This design was run with modified .lib files in place of the original ASAP7 PDK's. Gate delays, capacitances and power were changed (see the excerpt below), so these are not the results of the original ASAP7. The PDK's .lef, .gds and wire RC files are unchanged.

File: src/rtl/sync_fifo_pkg.sv
// Shared constants and helpers for the parametrised synchronous FIFO.
//   DEF_WIDTH / DEF_DEPTH : default geometry (matches the legacy 8x9 FIFO)
//   ptr_wrap()            : pointer increment that keeps the extra wrap bit
package sync_fifo_pkg;

    localparam int DEF_WIDTH = 9;
    localparam int DEF_DEPTH = 8;

    // Increment an (aw+1)-bit pointer held in the low bits of a 32-bit word.
    // The top (wrap) bit toggles each time the address field rolls over.
    function automatic logic [31:0] ptr_wrap(input logic [31:0] ptr, input int aw);
        logic [31:0] mask;
        mask = (32'd1 << (aw + 1)) - 32'd1;
        return (ptr + 32'd1) & mask;
    endfunction

endpackage

File: src/rtl/fifo_ram_1r1w.sv
// DEPTH x WIDTH simple dual-port storage: synchronous write, registered read.
//   clk           : clock, rising edge
//   rst           : sync active-high, clears only the read register
//   we/waddr/wdata: write port
//   re/raddr      : read request; rdata updates on the next edge, else holds
//   rdata         : registered read data
module fifo_ram_1r1w #(
    parameter int WIDTH = 9,
    parameter int DEPTH = 8,
    parameter int AW    = 3
) (
    input  logic             clk,
    input  logic             rst,
    input  logic             we,
    input  logic [AW-1:0]    waddr,
    input  logic [WIDTH-1:0] wdata,
    input  logic             re,
    input  logic [AW-1:0]    raddr,
    output logic [WIDTH-1:0] rdata
);

    // Storage is intentionally not reset.
    logic [WIDTH-1:0] mem [DEPTH];

    always_ff @(posedge clk) begin
        if (we) mem[waddr] <= wdata;
    end

    always_ff @(posedge clk) begin
        if (rst)     rdata <= '0;
        else if (re) rdata <= mem[raddr];
    end

endmodule

File: src/rtl/sync_fifo_param.sv
// Parametrised single-clock FIFO with level count, sticky overflow/underflow
// and programmable almost-full / almost-empty watermarks.
//   clk, rst       : clock, sync active-high reset
//   clr            : sync flush (pointers/count/flags), storage and dout kept
//   wr_en, din     : push request and data
//   rd_en          : pop request
//   dout           : registered pop data (1-cycle latency)
//   dout_valid     : dout was popped by the previous edge
//   full, empty, almost_full, almost_empty, count : occupancy status
//   overflow, underflow : sticky error flags
module sync_fifo_param
    import sync_fifo_pkg::*;
#(
    parameter  int WIDTH     = DEF_WIDTH,
    parameter  int DEPTH     = DEF_DEPTH,
    parameter  int AFULL_TH  = DEPTH - 2,
    parameter  int AEMPTY_TH = 2,
    localparam int AW        = $clog2(DEPTH)
) (
    input  logic             clk,
    input  logic             rst,
    input  logic             clr,
    input  logic             wr_en,
    input  logic [WIDTH-1:0] din,
    input  logic             rd_en,
    output logic [WIDTH-1:0] dout,
    output logic             dout_valid,
    output logic             full,
    output logic             empty,
    output logic             almost_full,
    output logic             almost_empty,
    output logic [AW:0]      count,
    output logic             overflow,
    output logic             underflow
);

    localparam int PW = AW + 1;
    localparam logic [AW:0] AF_TH = PW'(AFULL_TH);
    // A threshold at or above DEPTH simply means "always almost empty".
    localparam logic [AW:0] AE_TH = PW'((AEMPTY_TH > DEPTH) ? DEPTH : AEMPTY_TH);

    generate
        if ((DEPTH < 2) || ((DEPTH & (DEPTH - 1)) != 0))
            $fatal(1, "sync_fifo_param: DEPTH must be a power of two >= 2");
        if (AFULL_TH > DEPTH)
            $fatal(1, "sync_fifo_param: AFULL_TH must not exceed DEPTH");
    endgenerate

    logic [AW:0] wr_ptr, rd_ptr;
    logic        push_ok, pop_ok;

    assign full  = (wr_ptr[AW-1:0] == rd_ptr[AW-1:0]) && (wr_ptr[AW] != rd_ptr[AW]);
    assign empty = (wr_ptr == rd_ptr);

    assign almost_full  = (count >= AF_TH);
    assign almost_empty = (count <= AE_TH);

    // rst and clr both swallow any handshake in the same cycle.
    assign push_ok = wr_en && !full  && !clr && !rst;
    assign pop_ok  = rd_en && !empty && !clr && !rst;

    always_ff @(posedge clk) begin
        if (rst || clr) begin
            wr_ptr     <= '0;
            rd_ptr     <= '0;
            count      <= '0;
            dout_valid <= 1'b0;
            overflow   <= 1'b0;
            underflow  <= 1'b0;
        end else begin
            if (push_ok) wr_ptr <= PW'(ptr_wrap(32'(wr_ptr), AW));
            if (pop_ok)  rd_ptr <= PW'(ptr_wrap(32'(rd_ptr), AW));
            case ({push_ok, pop_ok})
                2'b10:   count <= count + 1'b1;
                2'b01:   count <= count - 1'b1;
                default: count <= count;
            endcase
            dout_valid <= pop_ok;
            if (wr_en && full)  overflow  <= 1'b1;
            if (rd_en && empty) underflow <= 1'b1;
        end
    end

    fifo_ram_1r1w #(
        .WIDTH (WIDTH),
        .DEPTH (DEPTH),
        .AW    (AW)
    ) u_ram (
        .clk   (clk),
        .rst   (rst),
        .we    (push_ok),
        .waddr (wr_ptr[AW-1:0]),
        .wdata (din),
        .re    (pop_ok),
        .raddr (rd_ptr[AW-1:0]),
        .rdata (dout)
    );

endmodule

File: config.mk
export PLATFORM = asap7
export DESIGN_NAME = sync_fifo_param
export DESIGN_NICKNAME = d
export VERILOG_FILES = /design/src/rtl/sync_fifo_pkg.sv /design/src/rtl/fifo_ram_1r1w.sv /design/src/rtl/sync_fifo_param.sv
export SDC_FILE = /design/constraint.sdc
export NUM_CORES = 1
export LEC_CHECK = 0
export ABC_AREA = 1
export CORE_ASPECT_RATIO = 0.7
export CORE_MARGIN = 1.5
export CORE_UTILIZATION = 50
export CORNER = WC
export CTS_BUF_LIST = BUFx4_ASAP7_75t_R
export DETAILED_ROUTE_END_ITERATION = 10
export DONT_BUFFER_PORTS = 1
export PLACE_DENSITY_LB_ADDON = 0.1
export SYNTH_ARGS = -nofsm -noshare
export SYNTH_HDL_FRONTEND = slang
export SYNTH_SLANG_ARGS = --single-unit
export WC_NLDM_LIB_FILES = /design/modified/asap7sc7p5t_AO_RVT_SS_nldm_211120.lib /design/modified/asap7sc7p5t_INVBUF_RVT_SS_nldm_220122.lib /design/modified/asap7sc7p5t_OA_RVT_SS_nldm_211120.lib /design/modified/asap7sc7p5t_SIMPLE_RVT_SS_nldm_211120.lib /design/modified/asap7sc7p5t_SEQ_RVT_SS_nldm_220123.lib
File: constraint.sdc
# times in ps, capacitances in fF
create_clock -name clk -period 370 [get_ports clk]
set_input_delay 37 -clock clk [delete_from_list [all_inputs] [get_ports clk]]
set_output_delay 37 -clock clk [all_outputs]
set_load 1 [all_outputs]
File: asap7_excerpts/config.mk
# Excerpt of asap7/config.mk
# A value set with ?= is a default, which the design's own settings replace.
export DONT_USE_CELLS          = *x1p*_ASAP7* *xp*_ASAP7*
export DONT_USE_CELLS          += SDF* ICG*
export IO_PLACER_H             ?= M4
export IO_PLACER_V             ?= M5
export PLACE_DENSITY ?= 0.60
export MIN_ROUTING_LAYER       ?= M2
export MIN_CLK_ROUTING_LAYER   ?= M4
export MAX_ROUTING_LAYER       ?= M7
File: asap7_excerpts/tech.lef
# Excerpt of asap7/lef/asap7_tech_1x_201209.lef
LAYER M2
  TYPE ROUTING ;
  DIRECTION HORIZONTAL ;
  WIDTH 0.018 ;
  PITCH 0.045 0.036 ;
END M2
LAYER M3
  TYPE ROUTING ;
  DIRECTION VERTICAL ;
  PITCH 0.036 ;
  WIDTH 0.018 ;
END M3
LAYER M4
  TYPE ROUTING ;
  DIRECTION HORIZONTAL ;
  PITCH 0.048 ;
  WIDTH 0.024 ;
END M4
LAYER M5
  TYPE ROUTING ;
  DIRECTION VERTICAL ;
  PITCH 0.048 ;
  WIDTH 0.024 ;
END M5
LAYER M6
  TYPE ROUTING ;
  DIRECTION HORIZONTAL ;
  PITCH 0.064 ;
  WIDTH 0.032 ;
END M6
LAYER M7
  TYPE ROUTING ;
  DIRECTION VERTICAL ;
  PITCH 0.064 ;
  WIDTH 0.032 ;
  TYPE ROUTING ;
  DIRECTION VERTICAL ;
END M7
# Excerpt of asap7/lef/asap7sc7p5t_28_R_1x_220121a.lef
SITE asap7sc7p5t
  CLASS CORE ;
  SIZE 0.054 BY 0.270 ;
END asap7sc7p5t
File: asap7_excerpts/setRC.tcl
# Excerpt of asap7/setRC.tcl
# Resistance in kohm and capacitance in fF, per um of wire. Final timing uses extracted values instead.
set_layer_rc -layer M2 -resistance 4.62311E-02 -capacitance 1.84542E-01
set_layer_rc -layer M3 -resistance 3.63251E-02 -capacitance 1.53955E-01
set_layer_rc -layer M4 -resistance 2.03083E-02 -capacitance 1.89434E-01
set_layer_rc -layer M5 -resistance 1.93005E-02 -capacitance 1.71593E-01
set_layer_rc -layer M6 -resistance 1.18619E-02 -capacitance 1.76146E-01
set_layer_rc -layer M7 -resistance 1.25311E-02 -capacitance 1.47030E-01
set_wire_rc -signal -resistance 3.23151E-02 -capacitance 1.73323E-01
set_wire_rc -clock -resistance 5.13971E-02 -capacitance 1.44549E-01
File: asap7_excerpts/modified/cells.lib
/* Modified .lib (not the original ASAP7 values) */
/* An excerpt, not the whole library; the values are the modified ones that the flow read. Cells:
   for some kinds of gate, the type with the most total area after synthesis of the first run. It
   also covers part of the worst setup path after layout of the first run. Some of that path's arcs
   have their delay table, with only the index points near the path's slews and loads. Of an arc's
   conditions, only those that set its delay on the path are kept. The other tables are samples, cut
   to their first index points. Units and nominal conditions, the same in each file, are given once.
   Other cells, attributes and tables are omitted. */
/* /design/modified/asap7sc7p5t_AO_RVT_SS_nldm_211120.lib (modified) */
library (asap7sc7p5t_AO_RVT_SS_nldm_211120) {
  delay_model : table_lookup;
  capacitive_load_unit (1,ff);
  leakage_power_unit : "1pW";
  time_unit : "1ps";
  voltage_unit : "1V";
  input_threshold_pct_fall : 50;
  input_threshold_pct_rise : 50;
  nom_voltage : 0.63;
  output_threshold_pct_fall : 50;
  output_threshold_pct_rise : 50;
  slew_lower_threshold_pct_fall : 10;
  slew_lower_threshold_pct_rise : 10;
  slew_upper_threshold_pct_fall : 90;
  slew_upper_threshold_pct_rise : 90;
  lu_table_template (delay_template_7x7_x1) {
    variable_1 : input_net_transition;
    variable_2 : total_output_net_capacitance;
  }
  cell (AO21x1_ASAP7_75t_R) {
    area : 0.08748;
    leakage_power () {
      value : 845.652;
    }
    pin (Y) {
      direction : output;
      function : "(A1 * A2) + (B)";
    }
    pin (A1) {
      direction : input;
      capacitance : 0.607117;
    }
    pin (A2) {
      direction : input;
      capacitance : 0.623337;
    }
    pin (B) {
      direction : input;
      capacitance : 0.624386;
    }
  }
  cell (AOI21x1_ASAP7_75t_R) {
    area : 0.11664;
    pin (Y) {
      direction : output;
      function : "(!A1 * !B) + (!A2 * !B)";
      timing () {
        related_pin : "A2";
        timing_sense : negative_unate;
        timing_type : combinational;
        cell_rise (delay_template_7x7_x1) {
          index_1 ("40, 80, 160");
          index_2 ("5.76, 11.52, 23.04");
          values ( \
            "28.5583, 47.196, 84.2841", \
            "33.8196, 52.4311, 89.3199", \
            "42.0875, 62.3766, 99.9911" \
          );
        }
      }
    }
    pin (A1) {
      direction : input;
      capacitance : 1.21475;
    }
    pin (A2) {
      direction : input;
      capacitance : 1.04472;
    }
    pin (B) {
      direction : input;
      capacitance : 1.25829;
    }
  }
}
/* /design/modified/asap7sc7p5t_INVBUF_RVT_SS_nldm_220122.lib (modified) */
library (asap7sc7p5t_INVBUF_RVT_SS_nldm_211120) {
  lu_table_template (delay_template_7x7_x1) {
    variable_1 : input_net_transition;
    variable_2 : total_output_net_capacitance;
  }
  cell (BUFx2_ASAP7_75t_R) {
    area : 0.0729;
    leakage_power () {
      value : 1056.1;
    }
    pin (Y) {
      direction : output;
      function : "A";
      timing () {
        related_pin : "A";
        timing_sense : positive_unate;
        timing_type : combinational;
        cell_rise (delay_template_7x7_x1) {
          index_1 ("10, 20");
          index_2 ("1.44, 2.88");
          values ( \
            "23.9368, 28.7793", \
            "27.2063, 32.0051" \
          );
        }
      }
    }
    pin (A) {
      direction : input;
      capacitance : 0.602735;
    }
  }
  cell (INVx1_ASAP7_75t_R) {
    area : 0.04374;
    leakage_power () {
      value : 318.221;
    }
    pin (Y) {
      direction : output;
      function : "!A";
      timing () {
        related_pin : "A";
        timing_sense : negative_unate;
        timing_type : combinational;
        cell_rise (delay_template_7x7_x1) {
          index_1 ("5, 10");
          index_2 ("0.72, 1.44");
          values ( \
            "8.14754, 11.9911", \
            "9.59851, 13.4686" \
          );
        }
      }
    }
    pin (A) {
      direction : input;
      capacitance : 0.515102;
    }
  }
}
/* /design/modified/asap7sc7p5t_OA_RVT_SS_nldm_211120.lib (modified) */
library (asap7sc7p5t_OA_RVT_SS_nldm_211120) {
  lu_table_template (delay_template_7x7_x1) {
    variable_1 : input_net_transition;
    variable_2 : total_output_net_capacitance;
  }
  power_lut_template (power_template_7x7_x1) {
    variable_1 : input_transition_time;
    variable_2 : total_output_net_capacitance;
  }
  cell (OAI21x1_ASAP7_75t_R) {
    area : 0.11664;
    leakage_power () {
      value : 1451;
    }
    pin (Y) {
      direction : output;
      function : "(!A1 * !A2) + (!B)";
      timing () {
        related_pin : "B";
        timing_sense : negative_unate;
        timing_type : combinational;
        when : "(!A1 * A2)";
        cell_rise (delay_template_7x7_x1) {
          index_1 ("10, 20, 40");
          index_2 ("0.72, 1.44");
          values ( \
            "5.10107, 6.34659", \
            "6.69477, 8.21024", \
            "8.83733, 10.9539" \
          );
        }
      }
      internal_power () {
        related_pin : "B";
        when : "(!A1 * A2)";
        rise_power (power_template_7x7_x1) {
          index_1 ("5, 10");
          index_2 ("0.72, 1.44");
          values ( \
            "0.330598, 0.334734", \
            "0.324721, 0.328849" \
          );
        }
      }
    }
    pin (A1) {
      direction : input;
      capacitance : 0.863722;
    }
    pin (A2) {
      direction : input;
      capacitance : 0.734468;
    }
    pin (B) {
      direction : input;
      capacitance : 0.98075;
    }
  }
}
/* /design/modified/asap7sc7p5t_SIMPLE_RVT_SS_nldm_211120.lib (modified) */
library (asap7sc7p5t_SIMPLE_RVT_SS_nldm_211120) {
  lu_table_template (delay_template_7x7_x1) {
    variable_1 : input_net_transition;
    variable_2 : total_output_net_capacitance;
  }
  power_lut_template (power_template_7x7_x1) {
    variable_1 : input_transition_time;
    variable_2 : total_output_net_capacitance;
  }
  cell (AND3x1_ASAP7_75t_R) {
    area : 0.08748;
    leakage_power () {
      value : 919.758;
    }
    pin (Y) {
      direction : output;
      function : "(A * B * C)";
      timing () {
        related_pin : "A";
        timing_sense : positive_unate;
        timing_type : combinational;
        cell_rise (delay_template_7x7_x1) {
          index_1 ("5, 10");
          index_2 ("0.72, 1.44");
          values ( \
            "26.214, 30.9827", \
            "27.2035, 31.9441" \
          );
        }
      }
    }
    pin (A) {
      direction : input;
      capacitance : 0.669375;
    }
    pin (B) {
      direction : input;
      capacitance : 0.623582;
    }
    pin (C) {
      direction : input;
      capacitance : 0.622618;
    }
  }
  cell (FAx1_ASAP7_75t_R) {
    area : 0.20412;
    leakage_power () {
      value : 1839.4;
    }
    pin (CON) {
      direction : output;
      function : "(!A * !B) + (!A * !CI) + (!B * !CI)";
      timing () {
        related_pin : "A";
        timing_sense : negative_unate;
        timing_type : combinational;
        cell_rise (delay_template_7x7_x1) {
          index_1 ("5, 10, 20");
          index_2 ("0.72, 1.44");
          values ( \
            "26.7022, 35.2445", \
            "28.2619, 36.8304", \
            "31.0171, 39.6159" \
          );
        }
      }
    }
    pin (SN) {
      direction : output;
      function : "(A * B * !CI) + (A * !B * CI) + (!A * B * CI) + (!A * !B * !CI)";
    }
    pin (A) {
      direction : input;
      capacitance : 1.86638;
    }
    pin (B) {
      direction : input;
      capacitance : 2.04214;
    }
    pin (CI) {
      direction : input;
      capacitance : 1.54967;
    }
  }
  cell (NAND2x1_ASAP7_75t_R) {
    area : 0.08748;
    leakage_power () {
      value : 458.955;
    }
    pin (Y) {
      direction : output;
      function : "(!A) + (!B)";
      timing () {
        related_pin : "B";
        timing_sense : negative_unate;
        timing_type : combinational;
        cell_fall (delay_template_7x7_x1) {
          index_1 ("80, 160, 320");
          index_2 ("0.72, 1.44");
          values ( \
            "11.9556, 15.6185", \
            "15.0376, 20.1569", \
            "18.3645, 25.3437" \
          );
        }
      }
      internal_power () {
        related_pin : "B";
        rise_power (power_template_7x7_x1) {
          index_1 ("5, 10");
          index_2 ("0.72, 1.44");
          values ( \
            "0.164124, 0.169258", \
            "0.157384, 0.163811" \
          );
        }
      }
    }
    pin (A) {
      direction : input;
      capacitance : 0.980393;
    }
    pin (B) {
      direction : input;
      capacitance : 0.979911;
    }
  }
  cell (NOR2x1_ASAP7_75t_R) {
    area : 0.08748;
    leakage_power () {
      value : 513.961;
    }
    pin (Y) {
      direction : output;
      function : "(!A * !B)";
    }
    pin (A) {
      direction : input;
      capacitance : 0.968411;
    }
    pin (B) {
      direction : input;
      capacitance : 0.984324;
    }
  }
  cell (NOR2x2_ASAP7_75t_R) {
    area : 0.1458;
    pin (Y) {
      direction : output;
      function : "(!A * !B)";
      timing () {
        related_pin : "B";
        timing_sense : negative_unate;
        timing_type : combinational;
        cell_rise (delay_template_7x7_x1) {
          index_1 ("20, 40");
          index_2 ("11.52, 23.04, 46.08");
          values ( \
            "27.5927, 48.0854, 89.1352", \
            "31.1757, 51.6905, 92.5747" \
          );
        }
      }
    }
    pin (A) {
      direction : input;
      capacitance : 1.86443;
    }
    pin (B) {
      direction : input;
      capacitance : 1.98504;
    }
  }
  cell (OR3x1_ASAP7_75t_R) {
    area : 0.08748;
    leakage_power () {
      value : 757.096;
    }
    pin (Y) {
      direction : output;
      function : "(A) + (B) + (C)";
      timing () {
        related_pin : "A";
        timing_sense : positive_unate;
        timing_type : combinational;
        cell_rise (delay_template_7x7_x1) {
          index_1 ("5, 10");
          index_2 ("0.72, 1.44");
          values ( \
            "12.513, 15.683", \
            "13.6474, 16.833" \
          );
        }
      }
    }
    pin (A) {
      direction : input;
      capacitance : 0.659015;
    }
    pin (B) {
      direction : input;
      capacitance : 0.613084;
    }
    pin (C) {
      direction : input;
      capacitance : 0.613709;
    }
  }
  cell (XOR2x2_ASAP7_75t_R) {
    area : 0.16038;
    leakage_power () {
      value : 2600.31;
    }
    pin (Y) {
      direction : output;
      function : "(A * !B) + (!A * B)";
      timing () {
        related_pin : "B";
        timing_sense : negative_unate;
        timing_type : combinational;
        when : "A";
        cell_rise (delay_template_7x7_x1) {
          index_1 ("40, 80, 160");
          index_2 ("1.44, 2.88, 5.76");
          values ( \
            "36.5593, 40.1989, 46.4922", \
            "42.6012, 46.2317, 52.5358", \
            "51.1463, 54.818, 61.111" \
          );
        }
      }
    }
    pin (A) {
      direction : input;
      capacitance : 0.779475;
    }
    pin (B) {
      direction : input;
      capacitance : 0.829064;
    }
  }
}
/* /design/modified/asap7sc7p5t_SEQ_RVT_SS_nldm_220123.lib (modified) */
library (asap7sc7p5t_SEQ_RVT_SS_nldm_220123) {
  lu_table_template (delay_template_7x7) {
    variable_1 : input_net_transition;
    variable_2 : total_output_net_capacitance;
  }
  power_lut_template (passive_power_template_7x1) {
    variable_1 : input_transition_time;
  }
  cell (DFFHQNx1_ASAP7_75t_R) {
    area : 0.2916;
    leakage_power () {
      value : 2046.36;
    }
    pin (QN) {
      direction : output;
      function : "IQN";
      timing () {
        related_pin : "CLK";
        timing_sense : non_unate;
        timing_type : rising_edge;
        cell_fall (delay_template_7x7) {
          index_1 ("10, 20, 40, 80");
          index_2 ("2.88, 5.76, 11.52, 23.04");
          values ( \
            "52.5261, 63.3817, 81.1623, 113.691", \
            "54.5834, 65.4434, 83.1926, 115.754", \
            "58.4769, 69.3388, 87.1199, 119.652", \
            "64.5331, 75.3939, 93.1813, 125.716" \
          );
        }
      }
    }
    pin (CLK) {
      direction : input;
      capacitance : 0.384109;
      internal_power () {
        when : "(!D * !QN)";
        fall_power (passive_power_template_7x1) {
          index_1 ("5, 10, 20");
          values ( \
            "0.803318, 0.799574, 0.792282" \
          );
        }
      }
    }
    pin (D) {
      direction : input;
      capacitance : 0.451264;
    }
    ff (IQN,IQNN) {
      clocked_on : "CLK";
      next_state : "!D";
    }
  }
}
Results with the modified .lib:
Word-level counts from Yosys, hierarchy flattened. Memories as Yosys holds them, arrays and structs flattened. A register that Yosys moved wholly into a read port is not among the register bits. Index checks and enable logic that the tools add are counted.

Flip-flop bits (word level): 15. Input port bits: 14. Memory bits (writable): 72. Memories: 1. Logic and storage cells: 36. Output and inout bits: 20.

Memories: u_ram.mem (depth 8, bits a word 9, rd ports 1, clocked after memory_dff 1, wr ports 1, line fifo_ram_1r1w.sv:23) `logic [WIDTH-1:0] mem [DEPTH];`.

Add/sub/neg operators: 4. Order comparisons: 2. Equality and inequality tests: 5. Muxes and demuxes: 3. Reductions and logical operators: 15.

Operators by type and width (count): $add 4x1->4 const B (3); $logic_and 1x1->1 (9); $pmux 4 s2 (1); $eq 4x4->1 (1); $ge 4x3->1 const B (1); $le 4x2->1 const B (1); $logic_not 1->1 (4); $sub 4x1->4 const B (1); $eq 3x3->1 (1); $eq 2x1->1 const B (1); $eq 2x2->1 const B (1); $mux 1 (2); $reduce_bool 2->1 (1); $logic_or 1x1->1 (1); $ne 1x1->1 (1).

Logic depth before layout (Yosys ltp). Gate-level depths: netlist of the first run.

Depth in word-level cells: 8. Depth in mapped cells: 12. Mapped depth without buffers: 11.

Hierarchy. A second synthesis of the first run with hierarchy kept.

Cells, all modules: 633. Area, all modules: 75.816 µm².

By module, submodules not included: fifo_ram_1r1w (times used 1, cells each 516, area each 61.571 µm², seq. area each 23.620 µm²); sync_fifo_param (times used 1, cells each 117, area each 14.245 µm², seq. area each 4.374 µm²).

Worst setup path after synthesis of the first run. No wires, ideal clock.

Path kind: register -> register. Start: reg wr_ptr[0]. End: reg count[2]. Cell stages (with the launch flop): 11. Arrival time: 274.0 ps. Buffers on the path: 0. Path slack: 79.8 ps. Required time: 353.7 ps. Setup time: 16.3 ps. Period minus slack after synthesis: 290.2 ps. Path through: DFFHQNx1 -> XOR2x2 -> NOR3x1 -> AOI21x1 -> NOR2x1 -> FAx1 -> XOR2x2 -> INVx1 -> NOR2x1 -> NOR2x1 -> AOI21x1.

Word-level cells in the longest chain between the ends: 8. Elaborated cells on any way between the ends: 15. Classes of those cells: 4 x eq/ne; 1 x mux; 10 x reduce/logical.

RTL lines: start: declaration (line sync_fifo_param.sv:49) `logic [AW:0] wr_ptr, rd_ptr;`; start signal: assignment (line sync_fifo_param.sv:71) `if (push_ok) wr_ptr <= PW'(ptr_wrap(32'(wr_ptr), AW));`; $eq 3x3->1 (line sync_fifo_param.sv:52) `assign full = (wr_ptr[AW-1:0] == rd_ptr[AW-1:0]) && (wr_ptr[AW] != rd_ptr[AW]);`; $logic_and 1x1->1 (line sync_fifo_param.sv:52); $logic_not 1->1 (line sync_fifo_param.sv:59) `assign push_ok = wr_en && !full && !clr && !rst;`; $logic_and 1x1->1 (3 in a row) (line sync_fifo_param.sv:59); $eq 2x1->1 / $eq 2x2->1 (equally long branches) (line sync_fifo_param.sv:73) `case ({push_ok, pop_ok})`; $pmux 4 s2 / $reduce_bool 2->1 (equally long branches); end signal: assignment (line sync_fifo_param.sv:74) `2'b10: count <= count + 1'b1;`; end signal: assignment (line sync_fifo_param.sv:75) `2'b01: count <= count - 1'b1;`; end signal: assignment (line sync_fifo_param.sv:76) `default: count <= count;`; end: declaration (line sync_fifo_param.sv:32) `output logic [AW:0] count,`.

Parallel ways exist; a longest one is shown, timed or not. A chain may end at the register's enable or synchronous reset.

Worst setup path in the final report of the first run.
Start: reg wr_ptr[0]. End: mem u_ram.mem[2][5].

Word-level cells in the longest chain between the ends: 8.

RTL lines: $eq 3x3->1 (line sync_fifo_param.sv:52); $logic_and 1x1->1 (line sync_fifo_param.sv:52); $logic_not 1->1 (line sync_fifo_param.sv:59); $logic_and 1x1->1 (3 in a row) (line sync_fifo_param.sv:59); $mux 1 (line fifo_ram_1r1w.sv:26) `if (we) mem[waddr] <= wdata;`; $mux 1 (implied by the code) (line fifo_ram_1r1w.sv:26); end: declaration (line fifo_ram_1r1w.sv:23).

Parallel ways exist; a longest one is shown, timed or not.

The excerpt's cells in the synthesized netlist of the first run.
Instances and area: DFFHQNx1 (count 96, area 27.994 µm²); OAI21x1 (count 69, area 8.048 µm²); NAND2x1 (count 90, area 7.873 µm²); AO21x1 (count 70, area 6.124 µm²); NOR2x1 (count 46, area 4.024 µm²); INVx1 (count 60, area 2.624 µm²); BUFx2 (count 19, area 1.385 µm²); AOI21x1 (count 8, area 0.933 µm²); NOR2x2 (count 4, area 0.583 µm²); XOR2x2 (count 3, area 0.481 µm²); OR3x1 (count 4, area 0.350 µm²); AND3x1 (count 3, area 0.262 µm²); FAx1 (count 1, area 0.204 µm²); types not in the excerpt (15) (count 82, area 9.710 µm²); total (count 555, area 70.596 µm²).

Cell delays on the worst setup path of the routed design of the first run. Extracted parasitics: loads include the wires, and delays are computed at the effective capacitance, not at the whole load.

Path kind: register -> register. Clock arrival at the launching flip-flop: 86.4 ps.

Arc by arc: DFFHQNx1 (arc CLK -> QN, transitions rise -> fall, wire delay to the input 0.0 ps, slew at the input 34.8 ps, fanout 7, output load 7.36 fF, arc delay 72.9 ps, arrival at the output 159.3 ps); XOR2x2 (arc B -> Y, transitions fall -> rise, wire delay to the input 0.6 ps, slew at the input 57.2 ps, fanout 2, output load 1.99 fF, arc delay 40.5 ps, arrival at the output 200.4 ps); NOR3x1 (arc B -> Y, transitions rise -> fall, wire delay to the input 0.2 ps, slew at the input 15.2 ps, fanout 6, output load 5.59 fF, arc delay 23.2 ps, arrival at the output 223.8 ps); AOI21x1 (arc A2 -> Y, transitions fall -> rise, wire delay to the input 0.4 ps, slew at the input 41.0 ps, fanout 7, output load 8.14 fF, arc delay 35.9 ps, arrival at the output 260.1 ps); NAND2x2 (arc B -> Y, transitions rise -> fall, wire delay to the input 1.2 ps, slew at the input 66.2 ps, fanout 2, output load 4.15 fF, arc delay 16.6 ps, arrival at the output 277.9 ps); NOR2x2 (arc B -> Y, transitions fall -> rise, wire delay to the input 0.4 ps, slew at the input 20.2 ps, fanout 18, output load 18.99 fF, arc delay 38.8 ps, arrival at the output 317.1 ps); NAND2x1 (arc B -> Y, transitions rise -> fall, wire delay to the input 2.5 ps, slew at the input 85.3 ps, fanout 1, output load 0.72 fF, arc delay 12.1 ps, arrival at the output 331.7 ps); BUFx2 (arc A -> Y, transitions fall -> fall, wire delay to the input 0.1 ps, slew at the input 14.0 ps, fanout 1, output load 1.09 fF, arc delay 27.0 ps, arrival at the output 358.8 ps); OAI21x1 (arc B -> Y, transitions fall -> rise, wire delay to the input 0.1 ps, slew at the input 11.9 ps, fanout 1, output load 0.70 fF, arc delay 5.3 ps, arrival at the output 364.2 ps); BUFx2 (arc A -> Y, transitions rise -> rise, wire delay to the input 0.1 ps, slew at the input 16.1 ps, fanout 1, output load 0.58 fF, arc delay 23.1 ps, arrival at the output 387.3 ps).

Arrival time: 387.4 ps. Required time: 446.1 ps. Path slack: 58.7 ps.

Results with the modified .lib:
==> run summary, run 1 <==
DR pass1 iterations: 3
Setup crit start kind: flip-flop
Ys async rst share: 0%
R2r setup slk: 59 ps
Flops & latches, synth: 96
Setup Buffers After CTS: 0
Worst Path Max Fanout: 18
Clock sinks: 96
Critical Path Max Stage Delay: 73 ps
Synth area leaders: DFFHQNx1 40%, OAI21x1 11%, NAND2x1 11%, AO21x1 8.7%, OA21x2 8.1%
Cell internal pwr: 0.547 mW
Final Critical Period: 311 ps
Root Buffer: BUFx4
Filler cell count: 754
Non-filler cells, final: 655
YS warnings: 1
DR DRC count: 0
Worst R2R Path Depth: 9
Clk_skew: 6.82 ps
Status: finished clean
Post-DP HPWL: 884 um
Die area: 223 um^2
Most common cell in the netlist: DFFHQNx1
Power per cell area: 8780 mW/mm^2
Setup crit start: wr_ptr[0]
Gate Count Post-Synth: 555
I/O pin count: 34
ANT cells: 0
Setup Viol. Count Final: 0
Clock Pin Slew Worst Setup and Hold Paths: 39 ps
Final Core Density: 53.9%
Share of post-route cells with drive strength above 1: 22.3%
GRT Total Usage: 7.46%
Number of CTS-inserted buffers: 9
Commonest cells post-synth: 96 x DFFHQNx1, 90 x NAND2x1, 70 x AO21x1, 69 x OAI21x1, 60 x INVx1
Die height: 12.9 um
CP Capture Type: flip-flop
Vias per inst: 6.93
P&R area growth vs syn: 5.00%
Clock Power Share: 22.5%
First-iteration detailed-routing DRC count: 79
H-tree level count: 3
Starting Density: 51.3%
Final TNS setup: 0 ps
Critical R2R Capture: u_ram.mem[2][5]
Leak: 579 nW
First-pass GRT wire length: 2130 um
Final WL: 1330 um
Seq/Total Area, Yosys: 39.7%
Launch point of the worst reg-to-reg path: wr_ptr[0]
Final Hold Fails: 0
Critical path's slowest cell: DFFHQNx1
Post-synth top area cell: DFFHQNx1
VDD IR max: 3090 uV
CP required: 446 ps
# Max-Cap Violations: 0
Post-Syn Area per Cell: 0.127 um^2
Critical setup path kind: flip-flop to flip-flop
F_max: 3.21 GHz
Top cell type's share of synthesized area: 39.7%
I/O Buffers: 0
Sequential power share: 70.1%
Total gr overflow: 0
Post-Syn Area: 70.6 um^2
Nets: 593
Via count of the first global-routing pass: 4121
CTS tree: done
Slew @ Worst Pin: 235 ps
Tcrit/Tclk final: 84.1%
Proportion of power drawn by combinational gates: 7.5%
DR WL/cell: 2.03 um
Maximum clock path buffer count: 2
Dpl cells: 604
Ys flop type: DFFHQNx1
Worst skew pair latency: 88 ps
Die width: 17.2 um
Rows: 36
Min-delay worst type: input pin to flip-flop
Arrival time worst endpoint: 387 ps
Crit path to: u_ram.mem[2][5]
Cell variety after synth: 28
Switch share: 15.9%
Tot Pwr: 0.651 mW
Max-Slew Margin vs Limit: 26.6%
Syn Nets: 570
Hold Slack: 3.64 ps
Gpl congestion: 0.524
RSZ-0062 raised after global routing: false
Most frequent CP cell: BUFx2
Largest net degree at the start of global routing: 37
Core ar.: 138 um^2
Crit path cell chain: XOR2x2 > NOR3x1 > AOI21x1 > NAND2x2 > NOR2x2 > NAND2x1 > BUFx2 > OAI21x1 > BUFx2
Final ANT Viol Nets: 0
Fin. max-slew vios: 0
Via count: 4541
Psw: 0.104 mW
[cells in the final DEF, fill, tap and decap left out, types with 2 or more instances in the layout]
cell and n:
AND3x1 3, AO21x1 70, AO32x1 2, AOI21x1 8
BUFx2 40, BUFx4 9, DFFHQNx1 96, INVx1 59
INVx2 3, INVx3 3, INVx4 2, NAND2x1 90
NAND2x2 5, NOR2x1 46, NOR2x2 4, OA21x2 56
OAI21x1 69, OR3x1 4, XOR2x2 3
[worst max-delay path: cells and delay by family (launching register included)]
family / cells / cell delay [ps]
AO/OA/AOI/OAI: 2 / 41
XOR/XNOR: 1 / 40
buffers and inverters: 2 / 50
flip-flops: 1 / 73
AND/OR/NAND/NOR: 4 / 91
[routing by layer]
layer  part of all wire (%)  vias to the layer above  routed length, um  GRT usage (%)
M1                        -                     1845                  -              -
M2                       46                     2504                613           18.6
M3                       45                      151                596           14.0
M4                      5.9                       41                 78           2.07
M5                      3.0                        0                 40           1.69
M6                        0                        0                  0              0
M7                        0                        -                  0              0
[worst min-delay path by stage]
| stage | start | to | cells after the start |
|---|---|---|---|
| after floorplan | u_ram.mem[4][8] | u_ram.mem[4][8] | 1 |
| after global routing | din[5] | u_ram.mem[4][5] | 4 |
| final | rst | u_ram.rdata[3] | 4 |
| after global placement | u_ram.mem[4][5] | u_ram.mem[4][5] | 1 |
| after CTS | rst | u_ram.rdata[6] | 4 |
| after detailed placement | u_ram.mem[4][1] | u_ram.mem[4][1] | 1 |
[flip-flops by register name (all words and copies together), names as in the netlist]
register and cells:
count 4, dout_valid 1, overflow 1, rd_ptr 4
u_ram.mem 72, u_ram.rdata 9, underflow 1, wr_ptr 4
[cells by family (layout without fill, tap and decap cells)]
group / after synthesis / in the layout / share of synthesized area [%]
AO/OA/AOI/OAI: 207 / 207 / 30.3
buffers and inverters: 90 / 118 / 8.32
AND/OR/NAND/NOR: 156 / 156 / 20.3
XOR/XNOR: 5 / 5 / 1.16
adder cells (fa/ha/maj): 1 / 1 / 0.289
flip-flops: 96 / 96 / 39.7
[area by class of cell]
cell class | count | area, um^2 | area share [%]
Clock buffer | 9 | 0.919 | 1.24
Clock inverter | 7 | 0.569 | 0.767
Inverter | 61 | 2.70 | 3.64
Multi-Input combinational cell | 369 | 36.7 | 49.5
Sequential cell | 96 | 28.0 | 37.8
Tap cell | 72 | 2.10 | 2.83
Timing Repair Buffer | 41 | 3.12 | 4.21
[metrics by stage]
| stage | setup WS, ps | area [um^2] |
|---|---|---|
| 2_1_floorplan | 79.8 | 70.6 |
| 3_3_place_gp | 66.3 | 70.1 |
| 3_5_place_dp | 59.9 | 70.1 |
| 4_1_cts | 59.2 | 74.1 |
| 5_1_grt | 46.9 | 74.1 |
| 6_report | 58.7 | 74.1 |
[power by group through the flow]
stage	Combinational (mW)	Sequential, mW	Clock [mW]
after floorplan	0.0378	0.473	0
after global placement	0.0410	0.474	0
after detailed placement	0.0412	0.474	0
after CTS	0.0492	0.456	0.148
after global routing	0.0514	0.456	0.155
final	0.0488	0.456	0.146
[repair_timing]
| item | in CTS | in global routing |
|---|---|---|
| resized for setup | 0 | 0 |
| hold buffers | 35 | 0 |
| endpoints found under the hold margin | 92 | 0 |
No activity file was read; power rests on OpenSTA's default activity.
==> run 2: changes to the inputs <==
clock period = 300 ps   (was 370 ps; I/O delays follow)
Results with the modified .lib:
==> run 2 against run 1 <==
  * Wire length is 4.1% higher
  * Clock power up 23%
  * Die area unchanged
  * Maximum frequency grew 8.2%
  * Design area is 5.6% higher
  * Hold slack improved by 1.1 ps
  * Combinational power grew 35%
==> run summary, run 2 (synthesis gave the netlist of run 1 again) <==
Final Critical Period: 288 ps
Vias per inst: 6.79
Setup crit start kind: flip-flop
Total gr overflow: 0
Arrival time worst endpoint: 363 ps
Final TNS setup: 0 ps
Rows: 36
Clock sinks: 96
Crit path cell chain: XNOR2x2 > INVx2 > AOI21x1 > BUFx2 > NAND2x2 > NOR2x2 > BUFx2 > NAND2x1 > OAI21x1
P&R area growth vs syn: 10.8%
RSZ-0062 raised after global routing: false
Critical path's top delay family: buffers and inverters
Clock Pin Slew Worst Setup and Hold Paths: 37 ps
Maximum clock path buffer count: 2
I/O pin count: 34
R2r setup slk: 12 ps
VDD IR max: 3000 uV
Post-DP HPWL: 932 um
Critical path's slowest cell: DFFHQNx1
Final Hold Fails: 0
Final WL: 1380 um
Clk_skew: 6.16 ps
Worst Path Max Fanout: 16
Gpl congestion: 0.531
Largest net degree at the start of global routing: 21
CP required: 375 ps
Leak: 644 nW
DR WL/cell: 1.97 um
F_max: 3.47 GHz
Core ar.: 138 um^2
Most frequent CP cell: BUFx2
Share of post-route cells with drive strength above 1: 28.4%
DR pass1 iterations: 3
Number of CTS-inserted buffers: 9
Fin. max-slew vios: 0
Tcrit/Tclk final: 95.9%
First-pass GRT wire length: 2170 um
Max reg flops: 72
Top Registers: u_ram.mem: 72 flops, u_ram.rdata: 9 flops
Most frequent cells in the layout: 96 x DFFHQNx1, 90 x NAND2x1, 74 x BUFx2, 70 x AO21x1, 69 x OAI21x1
WP buf/inv: 3
Status: finished clean
CTS tree: done
Critical setup path kind: flip-flop to flip-flop
Root Buffer: BUFx4
Hold Slack: 4.79 ps
Final ANT Viol Nets: 0
Most common library cell in the layout ignoring fill and taps: DFFHQNx1
Die width: 17.2 um
ANT cells: 0
Via count: 4772
Critical Path Max Stage Delay: 54 ps
Nets: 641
Via count of the first global-routing pass: 4346
GRT Total Usage: 7.61%
# Max-Cap Violations: 0
CP Capture Type: flip-flop
Max-Slew Margin vs Limit: 51.3%
DR DRC count: 0
Worst skew pair latency: 88 ps
H-tree level count: 3
I/O Buffers: 0
First-iteration detailed-routing DRC count: 56
Setup Viol. Count Final: 0
Die area: 223 um^2
Die height: 12.9 um
Min-delay worst type: input pin to flip-flop
Power per cell area: 10300 mW/mm^2
Reg with most FFs: u_ram.mem
Slew @ Worst Pin: 156 ps
Starting Density: 51.3%
run 2: cell count changes in the layout (fill, tap and decap cells not counted), moves of 2 or more:
cell	change
BUFx3	+6
BUFx6f	+9
INVx3	-2
BUFx2	+34
INVx2	+3
run 2: area by class of cell:
type	count	area, um^2
Clock buffer	9	0.919
Inverter	61	2.71
Multi-Input combinational cell	369	36.7
Fill cell	748	59.3
Timing Repair Buffer	89	7.23
Tap cell	72	2.10
Clock inverter	7	0.569
Sequential cell	96	28.0
run 2: per-layer routing:
layer / up-vias / global-route usage (%) / wire (um)
M1: 1941 / - / -
M2: 2577 / 19.0 / 625
M3: 216 / 14.4 / 624
M4: 38 / 2.12 / 101
M5: 0 / 1.45 / 32
M6: 0 / 0 / 0
M7: - / 0 / 0
run 2: repair_timing:
item / in CTS / in global routing
setup buffers: 0 / 19
hold endpoints to repair: 94 / 5
hold buffers: 49 / 2
gates resized for setup: 0 / 1
setup endpoints to repair: 0 / 11
run 2: report_power, final:
| group | leakage, nW | switching (mW) | internal [mW] |
|---|---|---|---|
| Clock | 12.3 | 0.0949 | 0.0849 |
| Sequential | 186 | 0.00705 | 0.555 |
| Combinational | 447 | 0.0266 | 0.0387 |
run 2: tightest hold or removal path, stage by stage:
cell,delay (ps)
BUFx2,22
BUFx2,37
NAND2x1,13
OAI21x1,4
run 2: through the flow:
stage | instances | utilization [%] | power, mW | setup slack (ps) | instance area, um^2
final | 703 | 56.9 | 0.808 | 12.2 | 78.3
after global placement | 617 | 51.9 | 0.635 | 28.5 | 71.4
after floorplan | 555 | - | 0.630 | 9.75 | 70.6
after CTS | 682 | 55.6 | 0.811 | 3.36 | 76.4
after detailed placement | 617 | 51.9 | 0.636 | 24.1 | 71.4
after global routing | 703 | 56.9 | 0.822 | 1.31 | 78.3
run 2: path summary, 6_finish.rpt:
path | depth (start not counted) | endpoint | from
setup / recovery | 9 | u_ram.mem[2][5] | rd_ptr[3]
setup reg to reg | 9 | u_ram.mem[2][5] | rd_ptr[3]
hold / removal | 4 | u_ram.mem[4][2] | din[2]
hold reg to reg | 1 | u_ram.mem[4][1] | u_ram.mem[4][1]
==> run 3: changes to the inputs <==
--- a/config.mk
+++ b/config.mk
@@ -7,4 +7,6 @@
 export LEC_CHECK = 0
 export ABC_AREA = 1
+export CELL_PAD_IN_SITES_DETAIL_PLACEMENT = 1
+export CELL_PAD_IN_SITES_GLOBAL_PLACEMENT = 1
 export CORE_ASPECT_RATIO = 0.7
 export CORE_MARGIN = 1.5
==> constraint.sdc (replaced) <==
# times in ps, capacitances in fF
create_clock -name clk -period 300 [get_ports clk]
set_input_delay 90 -clock clk [delete_from_list [all_inputs] [get_ports clk]]
set_output_delay 90 -clock clk [all_outputs]
set_load 1 [all_outputs]
Results with the modified .lib:
==> run 3 against run 2 <==
  * Maximum frequency down 4.0%
  * Sequential cell count unchanged
  * Non-clock buffer count shrank 47
  * Critical endpoint is now full
  * Largest power group unchanged
==> run summary, run 3 (synthesis gave the netlist of run 1 again) <==
R2r setup slk: 9 ps
CP Capture Type: output port
Starting Density: 51.3%
Worst R2R Path Depth: 9
H-tree level count: 3
Die height: 12.9 um
F_max: 3.33 GHz
Crit path to: full
Clock Pin Slew Worst Setup and Hold Paths: 34 ps
Critical Path Max Stage Delay: 52 ps
Gpl congestion: 0.556
Maximum clock path buffer count: 2
Critical R2R Capture: u_ram.mem[5][5]
Design Area, Final: 74.3 um^2
DR pass1 iterations: 2
Worst skew pair latency: 88 ps
M4 Routed Length: 120 um
Rows: 36
Tcrit/Tclk final: 100%
CTS tree: done
CP required: 210 ps
Critical setup path kind: flip-flop to output port
Final Critical Period: 300 ps
RSZ-0062 raised after global routing: true
I/O pin count: 34
Via count of the first global-routing pass: 4336
Vias per inst: 7.17
Setup crit start: rd_ptr[2]
Power per cell area: 10700 mW/mm^2
P&R area growth vs syn: 5.31%
Leak: 588 nW
ANT cells: 0
Root Buffer: BUFx4
Total gr overflow: 0
Critical path's slowest cell: DFFHQNx1
Launch point of the worst reg-to-reg path: rd_ptr[3]
Max-Slew Margin vs Limit: 54.1%
Reg with most FFs: u_ram.mem
Clk_skew: 6.16 ps
Status: finished clean
Final TNS setup: 0 ps
Max reg flops: 72
Top Registers: u_ram.mem: 72 flops, u_ram.rdata: 9 flops
DR DRC count: 0
Worst Path Max Fanout: 3
GRT Total Usage: 7.98%
Placed Area: 71.0 um^2
Worst slack, placed: 16.2 ps
Post-DP HPWL: 963 um
Final Hold Fails: 0
Crit path cell chain: XOR2x2 > NOR3x2 > NAND2x1 > INVx2
CP Depth: 4
Share of post-route cells with drive strength above 1: 23.1%
Dpl cells: 616
Most common library cell in the layout ignoring fill and taps: DFFHQNx1
Die width: 17.2 um
Via count: 4702
M2 WL: 669 um
Core ar.: 138 um^2
DR WL/cell: 2.21 um
Register area: 28.0 um^2
Fin. max-slew vios: 0
Final ANT Viol Nets: 0
Nets: 594
WP buf/inv: 1
Arrival time worst endpoint: 210 ps
Slew @ Worst Pin: 147 ps
First-iteration detailed-routing DRC count: 95
I/O Buffers: 0
VDD IR max: 3100 uV
Filler cell count: 992
Largest net degree at the start of global routing: 31
Die area: 223 um^2
Non-filler cells, final: 656
First-pass GRT wire length: 2260 um
Setup crit start kind: flip-flop
Most frequent cells in the layout: 96 x DFFHQNx1, 90 x NAND2x1, 70 x AO21x1, 69 x OAI21x1
Number of CTS-inserted buffers: 9
Min-delay worst type: input pin to flip-flop
Final WL: 1450 um
Setup Viol. Count Final: 0
M3 Routed Length: 636 um
Multi-input logic area: 36.9 um^2
Critical path's top delay family: flip-flops
Clock sinks: 96
# Max-Cap Violations: 0
PnR worst setup slack: 0.101 ps
==> run 3: cell count changes in the layout (fill, tap and decap cells not counted), sizes merged <==
cell,before,now
INV,68,67
BUF,98,52
==> run 3: metal layers <==
layer  track usage, %  vias up  part of all wire (%)
M7                  0        -                     0
M6                  0        0                     0
M5               1.54        0                   1.5
M4               2.78       23                   8.3
M3               15.0      199                    44
M2               19.6     2633                    46
M1                  -     1847                     -
==> run 3: through the flow <==
stage	utilization [%]	power, mW	hold slack [ps]
finish	54.1	0.796	6.02
global route	54.1	0.809	0.0349
CTS	53.4	0.794	0.101
detailed placement	51.6	0.635	39.9
global placement	51.6	0.635	39.5
floorplan	-	0.630	38.7
==> run 3: layout make-up <==
cell class | count | area share, %
Tap cell | 72 | 2.82
Clock buffer | 10 | 1.37
Multi-Input combinational cell | 369 | 49.6
Inverter | 61 | 3.79
Clock inverter | 6 | 0.451
Sequential cell | 96 | 37.7
Timing Repair Buffer | 42 | 4.33
==> run 3: worst min-delay path by stage <==
| stage | from | end | slack, ps | depth (start not counted) |
|---|---|---|---|---|
| final | din[8] | u_ram.mem[0][8] | 6 | 1 |
| after detailed placement | u_ram.mem[4][0] | u_ram.mem[4][0] | 40 | 1 |
| after global routing | din[5] | u_ram.mem[1][5] | 0.03 | 1 |
| after CTS | din[5] | u_ram.mem[2][5] | 0.1 | 2 |
| after global placement | u_ram.mem[4][1] | u_ram.mem[4][1] | 39 | 1 |
| after floorplan | u_ram.mem[4][8] | u_ram.mem[4][8] | 39 | 1 |
==> run 3: report_power, final <==
part	switching (mW)	total (mW)	internal [mW]
Combinational	0.0250	0.0590	0.0336
Sequential	0.00697	0.563	0.556
Clock	0.0880	0.174	0.0861
==> run 3: repair_timing <==
item | 4_1_cts | 5_1_grt
endpoints found under the hold margin | 8 | 39
setup endpoints to repair | 2 | 20
pin swaps | 4 | 2
hold buffers | 7 | 10
gates resized for setup | 6 | 2
setup buffers | 5 | 2
